## src/rtl/frac_clk_gen.sv

```systemverilog
// Fractional-N clock-enable generator: a phase accumulator produces a tick
// strobe and a ~50% clock_out at clock_in * inc / 2^ACC_W. The increment is
// reloaded at runtime through a valid/ready handshake. A lock monitor counts
// ticks after each reload, and a reset sequencer releases downstream logic a
// fixed number of cycles after lock.
module frac_clk_gen #(
  parameter int ACC_W       = 16,
  parameter int INC_DEFAULT = 16384,
  parameter int LOCK_CYCLES = 16,
  parameter int RST_HOLD    = 8
) (
  input  logic             clock_in,
  input  logic             reset,
  input  logic             enable,
  input  logic [ACC_W-1:0] inc_in,
  input  logic             inc_valid,
  output logic             inc_ready,
  output logic             tick,
  output logic             clock_out,
  output logic             locked,
  output logic             reset_out
);

  localparam int LOCK_W = $clog2(LOCK_CYCLES + 1);
  localparam int HOLD_W = $clog2(RST_HOLD + 1);
  localparam logic [ACC_W-1:0] INC_RST = ACC_W'(INC_DEFAULT);

  typedef enum logic [1:0] {
    ST_SETTLE,
    ST_LOCKED,
    ST_APPLY,
    ST_STOPPED
  } state_t;

  state_t             state, state_next;
  logic [ACC_W-1:0]   acc, acc_next;
  logic [ACC_W-1:0]   inc, inc_next;
  logic [LOCK_W-1:0]  lock_cnt, lock_cnt_next;
  logic [HOLD_W-1:0]  hold_cnt, hold_cnt_next;
  logic               tick_next, clock_out_next, locked_next, reset_out_next;
  logic [ACC_W:0]     acc_sum;
  logic               carry;
  logic               accept;

  // The block refuses new ratios while a reload is being applied or while
  // it is itself held in reset.
  assign inc_ready = (state != ST_APPLY) && !reset;
  assign accept    = inc_valid && inc_ready;
  assign acc_sum   = {1'b0, acc} + {1'b0, inc};
  assign carry     = acc_sum[ACC_W];

  // Next-state and datapath update; an accepted reload overrides any
  // same-cycle carry, and a disabled accumulator freezes but never ticks.
  always_comb begin
    state_next     = state;
    acc_next       = acc;
    inc_next       = inc;
    lock_cnt_next  = lock_cnt;
    hold_cnt_next  = hold_cnt;
    tick_next      = 1'b0;
    clock_out_next = clock_out;
    locked_next    = locked;
    reset_out_next = reset_out;

    if (accept) begin
      inc_next       = inc_in;
      acc_next       = '0;
      lock_cnt_next  = '0;
      hold_cnt_next  = '0;
      clock_out_next = 1'b0;
      locked_next    = 1'b0;
      reset_out_next = 1'b1;
      state_next     = ST_APPLY;
    end else begin
      case (state)
        ST_APPLY: begin
          state_next = (inc != '0) ? ST_SETTLE : ST_STOPPED;
        end
        ST_SETTLE: begin
          if (enable) begin
            acc_next       = acc_sum[ACC_W-1:0];
            tick_next      = carry;
            clock_out_next = acc_sum[ACC_W-1];
            if (carry) begin
              lock_cnt_next = lock_cnt + LOCK_W'(1);
              if (lock_cnt == LOCK_W'(LOCK_CYCLES - 1)) begin
                locked_next = 1'b1;
                state_next  = ST_LOCKED;
              end
            end
          end
        end
        ST_LOCKED: begin
          if (hold_cnt != HOLD_W'(RST_HOLD)) begin
            hold_cnt_next = hold_cnt + HOLD_W'(1);
          end
          if (hold_cnt == HOLD_W'(RST_HOLD - 1)) begin
            reset_out_next = 1'b0;
          end
          if (enable) begin
            acc_next       = acc_sum[ACC_W-1:0];
            tick_next      = carry;
            clock_out_next = acc_sum[ACC_W-1];
          end
        end
        default: begin
          clock_out_next = 1'b0;
          locked_next    = 1'b0;
          reset_out_next = 1'b1;
        end
      endcase
    end
  end

  // State and datapath registers with synchronous reset to the default ratio.
  always_ff @(posedge clock_in) begin
    if (reset) begin
      state     <= (INC_RST == '0) ? ST_STOPPED : ST_SETTLE;
      acc       <= '0;
      inc       <= INC_RST;
      lock_cnt  <= '0;
      hold_cnt  <= '0;
      tick      <= 1'b0;
      clock_out <= 1'b0;
      locked    <= 1'b0;
      reset_out <= 1'b1;
    end else begin
      state     <= state_next;
      acc       <= acc_next;
      inc       <= inc_next;
      lock_cnt  <= lock_cnt_next;
      hold_cnt  <= hold_cnt_next;
      tick      <= tick_next;
      clock_out <= clock_out_next;
      locked    <= locked_next;
      reset_out <= reset_out_next;
    end
  end

endmodule
```

## config.mk

```make
export PLATFORM = asap7
export DESIGN_NAME = frac_clk_gen
export DESIGN_NICKNAME = d
export VERILOG_FILES = /design/src/rtl/frac_clk_gen.sv
export SDC_FILE = /design/constraint.sdc
export NUM_CORES = 1
export LEC_CHECK = 0
export BUFFER_PORTS_ARGS = -buffer_cell BUFx4_ASAP7_75t_R
export CAP_MARGIN = 30
export CORE_MARGIN = 1
export CORE_UTILIZATION = 40
export CORNER = TC
export CTS_CLUSTER_DIAMETER = 25
export CTS_CLUSTER_SIZE = 40
export DETAILED_ROUTE_END_ITERATION = 10
export HOLD_SLACK_MARGIN = 10.0
export PLACE_DENSITY = 0.69
export SETUP_SLACK_MARGIN = 30.0
export SLEW_MARGIN = 20
export SYNTH_ARGS = -nofsm -noshare
export SYNTH_HDL_FRONTEND = slang
export SYNTH_SLANG_ARGS = --single-unit
```

## constraint.sdc

```tcl
# times in ps, capacitances in fF
create_clock -name clock_in -period 340 [get_ports clock_in]
set_input_delay 34 -clock clock_in [delete_from_list [all_inputs] [get_ports clock_in]]
set_output_delay 34 -clock clock_in [all_outputs]
set_load 1 [all_outputs]
```

==> summary.txt, run 1 <==
Run status
  • Status: completed

Layout
  • Layout Nets: 450
  • Diode count: 0
  • Area growth syn-to-layout: 17.5%
  • Share of post-route cells with drive strength above 1: 47.4%
  • Fin area: 55.6 sq um

Setup path
  • WS Path Type: reg2reg
  • Startpoint types: flip-flop
  • Critical path's slowest cell: DFFHQNx1
  • Cell Chain, Critical Path: BUFx3 > OA211x2 > OR4x1 > AOI221x1 > BUFx3 > OAI21x1 > AO21x1 > XOR2x2 > AND2x2
  • Worst reg2reg path startpoint: inc[1]
  • Slowest stage delay, CP: approximately 56 ps
  • R2R Path End: acc[7]
  • Worst Path Arrival: 366 ps
  • CP Capture Type: flip-flop
  • Reg2Reg Depth: 9
  • Cell depth of the worst setup path: 9
  • Required time of the critical path: 389 ps
  • CP dominant cell by count: BUFx3
  • Peak fanout along the critical path: 5
  • R2R Setup Slk: around 23 ps
  • CP bufs+invs: 2
  • End of the critical path: acc[7]
  • CP startpoint: inc[1]
  • CP delay by family, top: compound AO/OA/AOI/OAI gates

Synthesis
  • Asr flop ratio synth: 0%
  • XOR/XNOR Fraction of Synth Area: a little over 8%
  • Area share of fa/ha/maj cells after synthesis: under 10%
  • Synth Warn #: 1
  • FF+latch count, synth: 47
  • Syn Inst Count: approximately 370
  • Main combinational cell family by area after synthesis: compound AO/OA/AOI/OAI gates
  • Simple-Gate Fraction of Synth Area: 23.8%
  • Syn avg cell area: ~0.13 sq um
  • Most common cell in the netlist: DFFHQNx1
  • Syn nets: 392
  • Number of unique standard cell types used by synthesis: 38
  • Area contributors post-synth: DFFHQNx1 29%, OAI21x1 8.4%, OA21x2 7.6%
  • Area leader, netlist: DFFHQNx1
  • Top FF cell, synth: DFFHQNx1
  • Commonest cells in the netlist: 47 x DFFHQNx1, 35 x OA21x2, 34 x OAI21x1
  • Sequential share of the synthesized area: 29.0%
  • Compound-gate portion of the synthesized area: 27.4%
  • Post-Syn Area: roughly 47 sq um
  • Yosys top cell area share: 29.0%

CTS
  • Htree depth: 2
  • CTS Buffer Depth: 2
  • Clk sinks: 47
  • TritonCTS clock tree: done
  • Root Driver: BUFx4
  • Reg clk slew, reported paths: 30 ps
  • CTS Buf Count: 5
  • Worst-skew pair later-pin latency: between 50 and 60 ps

Die
  • Num rows: 39
  • Die width: around 13 um
  • Core area: roughly 110 sq um
  • Die Ht: 12.9 um
  • Die area: between 150 and 200 sq um
  • IO Pins: 25
  • Starting density of the core: 41.6%

Global route
  • Overall Global Routing Usage: 7.06%
  • Pin count of the biggest net entering global routing: 29
  • Vias in the first global route: 3315
  • First-pass GRT wire length: 1.52 mm
  • Gr ovfl total: 0

Placed design
  • GP Congestion: 0.551
  • Dpl cell area: 52.1 sq um
  • Buffers on Ports: 24
  • Placed wire-length estimate: 692 um

Timing
  • Hold WS: between 15 and 20 ps
  • RSZ-0062 raised after global routing: true
  • Fin crit period: 317 ps
  • Final Max Slew Viols: 0
  • Setup TNS: 0 ps
  • F_max: around 3200 MHz
  • Relative slew slack: a little under three fifths
  • Final setup violation count: 0
  • Worst-Margin Slew: 143 ps
  • Hold Vio Cnt, Final: 0
  • Worst Clk Skew: about 4.8 ps
  • Fin crit share: 93.2%

Detailed routing
  • Total Routed Length: just over 900 um
  • DR vias/cell: 6.77
  • Drt pass-1 iters: 4
  • Avg WL per Cell: 1.81 um
  • Vias: 3439
  • Antenna-violating nets left: 0
  • 1st-iter DRT viols: 56
  • DR DRC count: 0

Power and ir drop
  • Power Total: between 400 and 500 uW
  • Leakage power: approximately 0.053 uW
  • VDD IR max: 3.19 mV
  • Power Density: 8540 nW/um^2

Min path
  • Hold_sp: inc_in[2]
  • HP Class: in2reg

Run
  • Max-cap viol count: 0
[flip-flops by register name, summed over array words and instances (netlist names)]
| signal | flops |
|---|---|
| acc | 16 |
| inc | 16 |
| lock_cnt | 5 |
| hold_cnt | 4 |
| state | 2 |
| clock_out | 1 |
| locked | 1 |
| reset_out | 1 |
| tick | 1 |
[worst min-delay path by stage]
stage	slack, ps	end	cells after the start
CTS	17	inc[2]	3
finish	17	inc[2]	3
floorplan	45	inc[13]	1
global route	14	inc[2]	3
global placement	65	lock_cnt[0]	1
detailed placement	66	lock_cnt[0]	1
[worst reg2reg max path, delay by kind of cell, from the launching register on]
kind / cells / stage delay (ps)
XOR/XNOR: 1 / 33
AND/OR/NAND/NOR: 2 / 57
flip-flops: 1 / 56
buffers and inverters: 2 / 54
AO/OA/AOI/OAI: 4 / 108
[cell type report]
cell class                      instances  area (sq um)
Fill cell                             590          58.2
Multi-Input combinational cell        276          30.4
Sequential cell                        47          13.7
Timing Repair Buffer                   77          6.97
Tap cell                               78          2.27
Clock buffer                            8          1.22
Inverter                               22          1.01
[layer usage]
metal  global-route usage, %  up-vias  share of wire (%)  wire, um
M6                         0        0                  0         0
M2                      15.1     1857                 38       351
M7                         0        -                  0         0
M1                         -     1414                  -         -
M5                      2.02        0                2.7        25
M3                      15.4      143                 52       478
M4                      1.62       25                6.7        61
[report_power, final]
group	total, uW	internal (uW)	switching [uW]	leakage [uW]
sequential	193	180	12.5	0.0105
clock	126	71.1	54.7	0.00169
combinational	156	79.6	76.3	0.0404
[cells by family after synthesis]
logic type / count (synthesis)
AND/OR/NAND/NOR: 122
XOR/XNOR: 24
flip-flops: 47
adder cells (fa/ha/maj): 15
buffers and inverters: 49
AO/OA/AOI/OAI: 114
[per-stage QoR]
stage	instances	util [%]	setup slack (ps)
global placement	474	45.8	9.86
floorplan	371	-	-1.83
detailed placement	474	45.8	3.83
global route	508	48.9	13.4
CTS	507	48.7	21.9
finish	508	48.9	23.2
[placed cells by master, fill, tap and decap left out, types with 3 or more instances in the layout]
master and instances:
AND2x2 15, AND3x1 19, AND4x1 9, AO21x1 14
AOI21x1 10, BUFx2 17, BUFx3 35, BUFx4 29
DFFHQNx1 47, INVx1 19, INVx2 3, MAJx2 14
NAND2x1 23, NOR2x1 6, OA211x2 9, OA21x2 35
OAI21x1 34, OR2x2 15, OR3x1 21, OR4x1 6
XNOR2x2 8, XOR2x2 15
[timing repair]
| action | 4_1_cts | 5_1_grt |
|---|---|---|
| gates resized for setup | 1 | 2 |
| endpoints found under the hold margin | 16 | 0 |
| pin swaps | 14 | 8 |
| cloned | 1 | 0 |
| hold buffers | 16 | 0 |
| endpoints found under the setup margin | 13 | 17 |
| setup buffers | 8 | 1 |
Power figures use the tool's default switching activity.
==> inputs of run 2 (changes only) <==
--- a/config.mk
+++ b/config.mk
@@ -5,6 +5,7 @@
 export SDC_FILE = /design/constraint.sdc
 export NUM_CORES = 1
 export LEC_CHECK = 0
+export ABC_AREA = 1
 export BUFFER_PORTS_ARGS = -buffer_cell BUFx4_ASAP7_75t_R
 export CAP_MARGIN = 30
 export CORE_MARGIN = 1
==> run 2 against run 1 <==
Net effect:
- setup slack gained 12 ps
- design area down 6.7%
- count of clock-buffer cells in the layout fell by 1
- flip-flop and latch count unchanged
- maximum frequency increased by 3.8%
- global-route usage shrank 0.35 points
- sequential power is essentially flat
- via count shrank 7.1%
- hold slack lost 3.5 ps
==> summary.txt, run 2 <==
Run status
  • Status: completed

Timing
  • Final setup violation count: 0 (unchanged)
  • Hold Vio Cnt, Final: 0 (unchanged)
  • Worst Clk Skew: 5.44 ps (+0.636 ps)
  • F_max: 3280 MHz (+3.8%)
  • RSZ-0062 raised after global routing: true
  • Setup TNS: 0 ps (unchanged)
  • Fin crit share: 89.7% (-3.4 points)
  • Fin crit period: 305 ps (-11.6 ps)
  • Final Max Slew Viols: 0 (unchanged)
  • Worst-Margin Slew: 93.3 ps (-49.6 ps)
  • Relative slew slack: 70.9% (+16 points)

Detailed routing
  • DR DRC count: 0 (unchanged)
  • 1st-iter DRT viols: 45 (-20%)
  • Total Routed Length: 824 um (-10%)
  • Avg WL per Cell: 1.65 um (-8.3%)
  • Vias: 3196 (-7.1%)
  • Antenna-violating nets left: 0 (unchanged)
  • Drt pass-1 iters: 3 (-1)
  • DR vias/cell: 6.42 (-5.2%)

Synthesis
  • Number of unique standard cell types used by synthesis: 34 (-11%)
  • Syn avg cell area: 0.121 sq um (-5.3%)
  • Top FF cell, synth: DFFHQNx1
  • Most common cell in the netlist: INVx1
  • Syn Inst Count: 363 (-2.2%)
  • FF+latch count, synth: 47 (unchanged)
  • Asr flop ratio synth: 0% (unchanged)
  • Synth Warn #: 1 (unchanged)
  • Post-Syn Area: 43.8 sq um (-7.3%)
  • Yosys top cell area share: 31.3% (+2.3 points)
  • Area contributors post-synth: DFFHQNx1 31%, AOI21x1 8.5%, NAND2x1 7.6%
  • Area leader, netlist: DFFHQNx1
  • Syn nets: 384 (-2.0%)
  • Commonest cells in the netlist: 57 x INVx1, 47 x DFFHQNx1, 38 x NAND2x1
  • Sequential share of the synthesized area: 31.3% (+2.3 points)

Setup path
  • Cell Chain, Critical Path: NOR2x1 > FAx1 > INVx1 > NAND2x1 > AOI21x1 > AOI21x1 > BUFx3 > INVx2 > AO21x1 > XNOR2x2 > AOI21x1
  • WS Path Type: reg2reg
  • Startpoint types: flip-flop
  • CP Capture Type: flip-flop
  • Critical path's slowest cell: DFFHQNx1
  • CP dominant cell by count: AOI21x1
  • Worst Path Arrival: 350 ps (-16 ps)
  • Required time of the critical path: 385 ps (-4 ps)
  • Peak fanout along the critical path: 4 (-1)
  • Slowest stage delay, CP: 66 ps (+10 ps)

Placed design
  • Placed wire-length estimate: 630 um (-9.0%)
  • GP Congestion: 0.552 (+0.24%)
  • Buffers on Ports: 24 (unchanged)

Layout
  • Most frequent cells in the layout: 56 x INVx1, 46 x DFFHQNx1, 38 x NAND2x1, 36 x NOR2x1, 32 x AOI21x1
  • Largest registers: acc x16, inc x16, lock_cnt x5
  • Final core utilization: 48.5% (-0.39 points)
  • Diode count: 0 (unchanged)
  • Fill count: 528 (-11%)
  • Share of post-route cells with drive strength above 1: 31.3% (-16 points)
  • Area growth syn-to-layout: 18.3%
  • Commonest non-fill, non-tap cell in the layout: INVx1
  • Layout Nets: 442 (-1.8%)

Global route
  • Gr ovfl total: 0 (unchanged)
  • First-pass GRT wire length: 1.35 mm (-11%)
  • Vias in the first global route: 2962 (-11%)
  • Pin count of the biggest net entering global routing: 27 (-6.9%)
  • Overall Global Routing Usage: 6.71% (-0.35 points)

Power and ir drop
  • Power Density: 8350 nW/um^2 (-2.3%)
  • VDD IR max: 3.09 mV (-3.1%)
  • Leakage power: 0.0453 uW (-14%)

Die
  • Core area: 107 sq um (-6.0%)
  • Starting density of the core: 41.0% (-0.60 points)
  • Num rows: 38 (-2.6%)
  • Die width: 12.5 um (-3.2%)
  • Die Ht: 12.5 um (-3.2%)
  • Die area: 155 sq um (-6.2%)
  • IO Pins: 25 (unchanged)

Min path
  • HP Class: in2reg

CTS
  • Clk sinks: 47 (unchanged)
  • Root Driver: BUFx2
  • TritonCTS clock tree: done
  • Worst-skew pair later-pin latency: 59 ps (about the same)
  • Reg clk slew, reported paths: 48 ps (+18 ps)
  • Htree depth: 2 (unchanged)
  • CTS Buffer Depth: 2 (unchanged)
  • CTS Buf Count: 5 (unchanged)

Run
  • Max-cap viol count: 0 (unchanged)
==> run 2: cell types whose count changed after synthesis, sizes merged, moves of 12 or more <==
| cell | previous run | this run |
|---|---|---|
| NOR2 | 7 | 37 |
| NAND2 | 23 | 41 |
| MAJ | 14 | 1 |
| AO21 | 14 | 26 |
| OA21 | 35 | 4 |
| OR3 | 21 | 3 |
| OR2 | 15 | 3 |
| AOI21 | 10 | 32 |
| OAI21 | 34 | 19 |
| BUF | 27 | 10 |
| INV | 22 | 59 |
| AO32 | 2 | 15 |
==> run 2: worst paths after layout <==
| kind | cells past startpoint | startpoint | slack [ps] | endpoint |
|---|---|---|---|---|
| hold reg to reg | 1 | locked | 53 | locked |
| setup / recovery | 11 | acc[0] | 35 | acc[12] |
| hold / removal | 3 | inc_in[4] | 14 | inc[4] |
| setup reg to reg | 11 | acc[0] | 35 | acc[12] |
==> run 2: critical path, delay by kind of cell (launching register included) <==
kind,cells,cell delay (ps)
buffers and inverters,3,50
DFF,1,66
AOI/OAI and AO/OA,4,78
and+or+nand+nor,2,38
xor gates and xnor gates,1,36
adders and majority gates,1,21
==> run 2: report_power, final <==
group | total [uW] | leakage (uW) | internal, uW | switching, uW
logic | 128 | 0.0336 | 62.4 | 65.5
registers | 196 | 0.0105 | 180 | 16.6
clock network | 109 | 0.00128 | 49.2 | 59.4
==> run 2: kinds of logic (layout without fill, tap and decap cells) <==
| group | after synthesis | count (layout) | synth area share [%] |
|---|---|---|---|
| XOR/XNOR | 27 | 27 | 9.92 |
| buffers and inverters | 69 | 128 | 7.85 |
| adder cells (fa/ha/maj) | 2 | 2 | 0.765 |
| AO/OA/AOI/OAI | 100 | 100 | 24.8 |
| AND/OR/NAND/NOR | 118 | 118 | 25.4 |
| flip-flops | 47 | 47 | 31.3 |
==> run 2: cell type report <==
cell class                 instances  area (sq um)  share of cell area [%]
multi-input combinational        247          26.8                    51.7
timing repair buffer              61          5.45                    10.5
clock inverter                     1         0.117                   0.225
inverter                          59          2.65                    5.12
clock buffer                       7         0.875                    1.69
tap                               76          2.22                    4.28
sequential                        47          13.7                    26.5
==> run 2: metal layers <==
| metal | track usage [%] | wire [um] | share of wire (%) | up-vias |
|---|---|---|---|---|
| M1 | - | - | - | 1295 |
| M3 | 12.6 | 374 | 45 | 149 |
| M5 | 1.71 | 15 | 1.8 | 0 |
| M2 | 16.8 | 359 | 44 | 1737 |
| M6 | 0 | 0 | 0 | 0 |
| M4 | 1.70 | 74 | 9.0 | 15 |
| M7 | 0 | 0 | 0 | - |
==> run 2: repair_timing <==
action / in CTS / in global routing
setup endpoints to repair: 2 / 8
setup buffers: 2 / 6
endpoints found under the hold margin: 17 / 7
hold buffers: 17 / 3
pin swaps: 2 / 10
resized for setup: 0 / 3
==> run 2: metrics by stage <==
step	cell area (sq um)	power (uW)	hold WS, ps	std cells	setup WS, ps
2_1_floorplan	43.8	306	40.0	363	41.2
3_3_place_gp	48.5	325	53.6	462	37.1
3_5_place_dp	48.5	326	53.5	462	30.8
4_1_cts	50.9	432	10.3	489	31.2
5_1_grt	51.8	445	10.8	498	22.5
6_report	51.8	433	13.7	498	34.9
==> inputs of run 3 (changes only) <==
--- a/config.mk
+++ b/config.mk
@@ -8,6 +8,7 @@
 export ABC_AREA = 1
 export BUFFER_PORTS_ARGS = -buffer_cell BUFx4_ASAP7_75t_R
 export CAP_MARGIN = 30
+export CORE_ASPECT_RATIO = 0.8
 export CORE_MARGIN = 1
 export CORE_UTILIZATION = 40
 export CORNER = TC
==> run 3 against run 2 <==
Net effect:
- core utilization down 0.65 points
- sequential power is essentially flat
- global-route usage about the same
- non-clock buffer count down 5
- die area is 0.18% higher
- critical path depth unchanged
- flip-flop and latch count unchanged
- setup slack improved by 5.3 ps
- final cell count decreased by 2.6%
- count of clock-buffer cells in the layout unchanged
- register-to-register slack improved by 5 ps
- power increased by 2.2%
==> summary.txt, run 3 (synthesis results as in run 2) <==
Placed design
  • Buffers on Ports: 24 (unchanged)
  • Placed wire-length estimate: 628 um (-0.37%)
  • Dpl cells: 454 (-1.7%)
  • GP Congestion: 0.554 (+0.31%)

Layout
  • Multi-input logic area: 26.7 sq um (-0.49%)
  • FF+latch area: 13.7 sq um (-0.11%)
  • Diode count: 0 (unchanged)
  • Most frequent cells in the layout: 57 x INVx1, 47 x DFFHQNx1, 38 x NAND2x1, 36 x NOR2x1, 32 x AOI21x1
  • Area growth syn-to-layout: 16.9%
  • Final core utilization: 47.8% (-0.65 points)
  • Layout Nets: 437 (-1.1%)
  • Fill count: 530 (+0.38%)
  • Share of post-route cells with drive strength above 1: 29.7% (-1.5 points)
  • Layout Cells excl Fill: 485 (-2.6%)
  • Largest registers: acc x16, inc x16, lock_cnt x5
  • Commonest non-fill, non-tap cell in the layout: INVx1

Timing
  • Final Max Slew Viols: 0 (unchanged)
  • Relative slew slack: 69.8% (-1.1 points)
  • Fin crit share: 88.2% (-1.6 points)
  • Setup TNS: 0 ps (unchanged)
  • Fin crit period: 300 ps (-5.33 ps)
  • Worst-Margin Slew: 96.7 ps (+3.42 ps)
  • RSZ-0062 raised after global routing: false
  • Hold Vio Cnt, Final: 0 (unchanged)
  • F_max: 3340 MHz (+1.8%)
  • Worst Clk Skew: 4.51 ps (-0.926 ps)
  • Final setup violation count: 0 (unchanged)

Die
  • Core area: 107 sq um (+0.14%)
  • Starting density of the core: 40.9% (-0.056 points)
  • Num rows: 34 (-11%)
  • Die width: 13.7 um (+9.9%)
  • Die Ht: 11.4 um (-8.9%)
  • Die area: 156 sq um (+0.18%)
  • IO Pins: 25 (unchanged)

Global route
  • Pin count of the biggest net entering global routing: 19 (-30%)
  • Vias in the first global route: 2921 (-1.4%)
  • Overall Global Routing Usage: 6.71% (about the same)
  • Gr ovfl total: 0 (unchanged)
  • First-pass GRT wire length: 1.36 mm (+0.67%)

Detailed routing
  • Vias: 3082 (-3.6%)
  • Avg WL per Cell: 1.66 um (+0.31%)
  • 1st-iter DRT viols: 73 (+62%)
  • Total Routed Length: 805 um (-2.3%)
  • DR DRC count: 0 (unchanged)
  • Antenna-violating nets left: 0 (unchanged)
  • Drt pass-1 iters: 2 (-1)
  • DR vias/cell: 6.35 (-0.98%)

CTS
  • CTS resizes: 0 (unchanged)
  • Reg clk slew, reported paths: 29 ps (-19 ps)
  • CTS Buffer Depth: 2 (unchanged)
  • CTS Buf Count: 5 (unchanged)
  • Root Driver: BUFx4
  • Clk sinks: 47 (unchanged)
  • Worst-skew pair later-pin latency: 59 ps (about the same)
  • TritonCTS clock tree: done
  • Htree depth: 2 (unchanged)

Setup path
  • Required time of the critical path: 386 ps (about the same)
  • Peak fanout along the critical path: 4 (unchanged)
  • Worst Path Arrival: 346 ps (-4 ps)
  • CP Capture Type: flip-flop
  • Startpoint types: flip-flop
  • WS Path Type: reg2reg

Power and ir drop
  • VDD IR max: 2.56 mV (-17%)
  • Power Density: 8640 nW/um^2 (+3.4%)
  • Leakage power: 0.0449 uW (-0.96%)
  • Power Total: 442 uW (+2.2%)

Run status
  • Status: completed

Run
  • Max-cap viol count: 0 (unchanged)

Min path
  • HP Class: in2reg
[run 3: cell count changes in the layout (fill, tap and decap cells not counted)]
| cell | delta |
|---|---|
| BUFx2 | -9 |
| BUFx4 | +5 |
| BUFx3 | -1 |
| DFFHQNx1 | +1 |
| DFFHQNx2 | -1 |
| INVx1 | +1 |
| INVx2 | -1 |
| NAND3x1 | +1 |
| NAND3x2 | -1 |
[run 3: per-layer routing]
layer,vias to the layer above,track usage [%],wire length (um)
M7,-,0,0
M6,0,0,0
M5,0,1.14,9
M4,14,2.10,74
M3,142,12.1,351
M2,1640,17.2,370
M1,1286,-,-
[run 3: through the flow]
stage | hold slack, ps | worst slack (ps) | cell area, sq um
2_1_floorplan | 40.0 | 41.2 | 43.8
4_1_cts | 13.3 | 32.1 | 50.8
6_report | 13.1 | 40.2 | 51.2
5_1_grt | 12.3 | 31.2 | 51.2
3_5_place_dp | 54.0 | 30.4 | 48.2
3_3_place_gp | 53.2 | 37.6 | 48.2
[run 3: timing repair]
item,in CTS,in global routing
setup buffers,2,5
endpoints found under the hold margin,16,0
endpoints found under the setup margin,1,7
pin swaps,1,3
hold buffers,16,0
[run 3: layout make-up]
class,instances,share of cell area (%)
Clock buffer,7,1.99
Multi-Input combinational cell,247,52.1
Tap cell,68,3.87
Sequential cell,47,26.8
Timing Repair Buffer,56,9.91
Clock inverter,1,0.228
Inverter,59,5.15
[run 3: where the power goes]
part           internal (uW)  switching (uW)  leakage [uW]
Sequential               180            16.9        0.0105
Clock                   61.0            57.7       0.00153
Combinational           61.8            64.5        0.0329
[run 3: worst max-delay path, stage by stage (launching register included)]
cell and delay, ps:
DFFHQNx1 62, NOR2x1 24, FAx1 23, INVx1 20, NAND2x1 13, AOI21x1 24
INVx1 15, OAI21x1 19, NAND2x1 21, NAND2x1 17, XNOR2x2 37, AOI21x1 12
[run 3: worst paths after layout]
path | start | endpoint | slack, ps | cells after the start
worst min-delay path | reset | state[1] | 13 | 4
worst min register to register | locked | locked | 53 | 1
worst max-delay path | inc[0] | acc[10] | 40 | 11
worst max register to register | inc[0] | acc[10] | 40 | 11
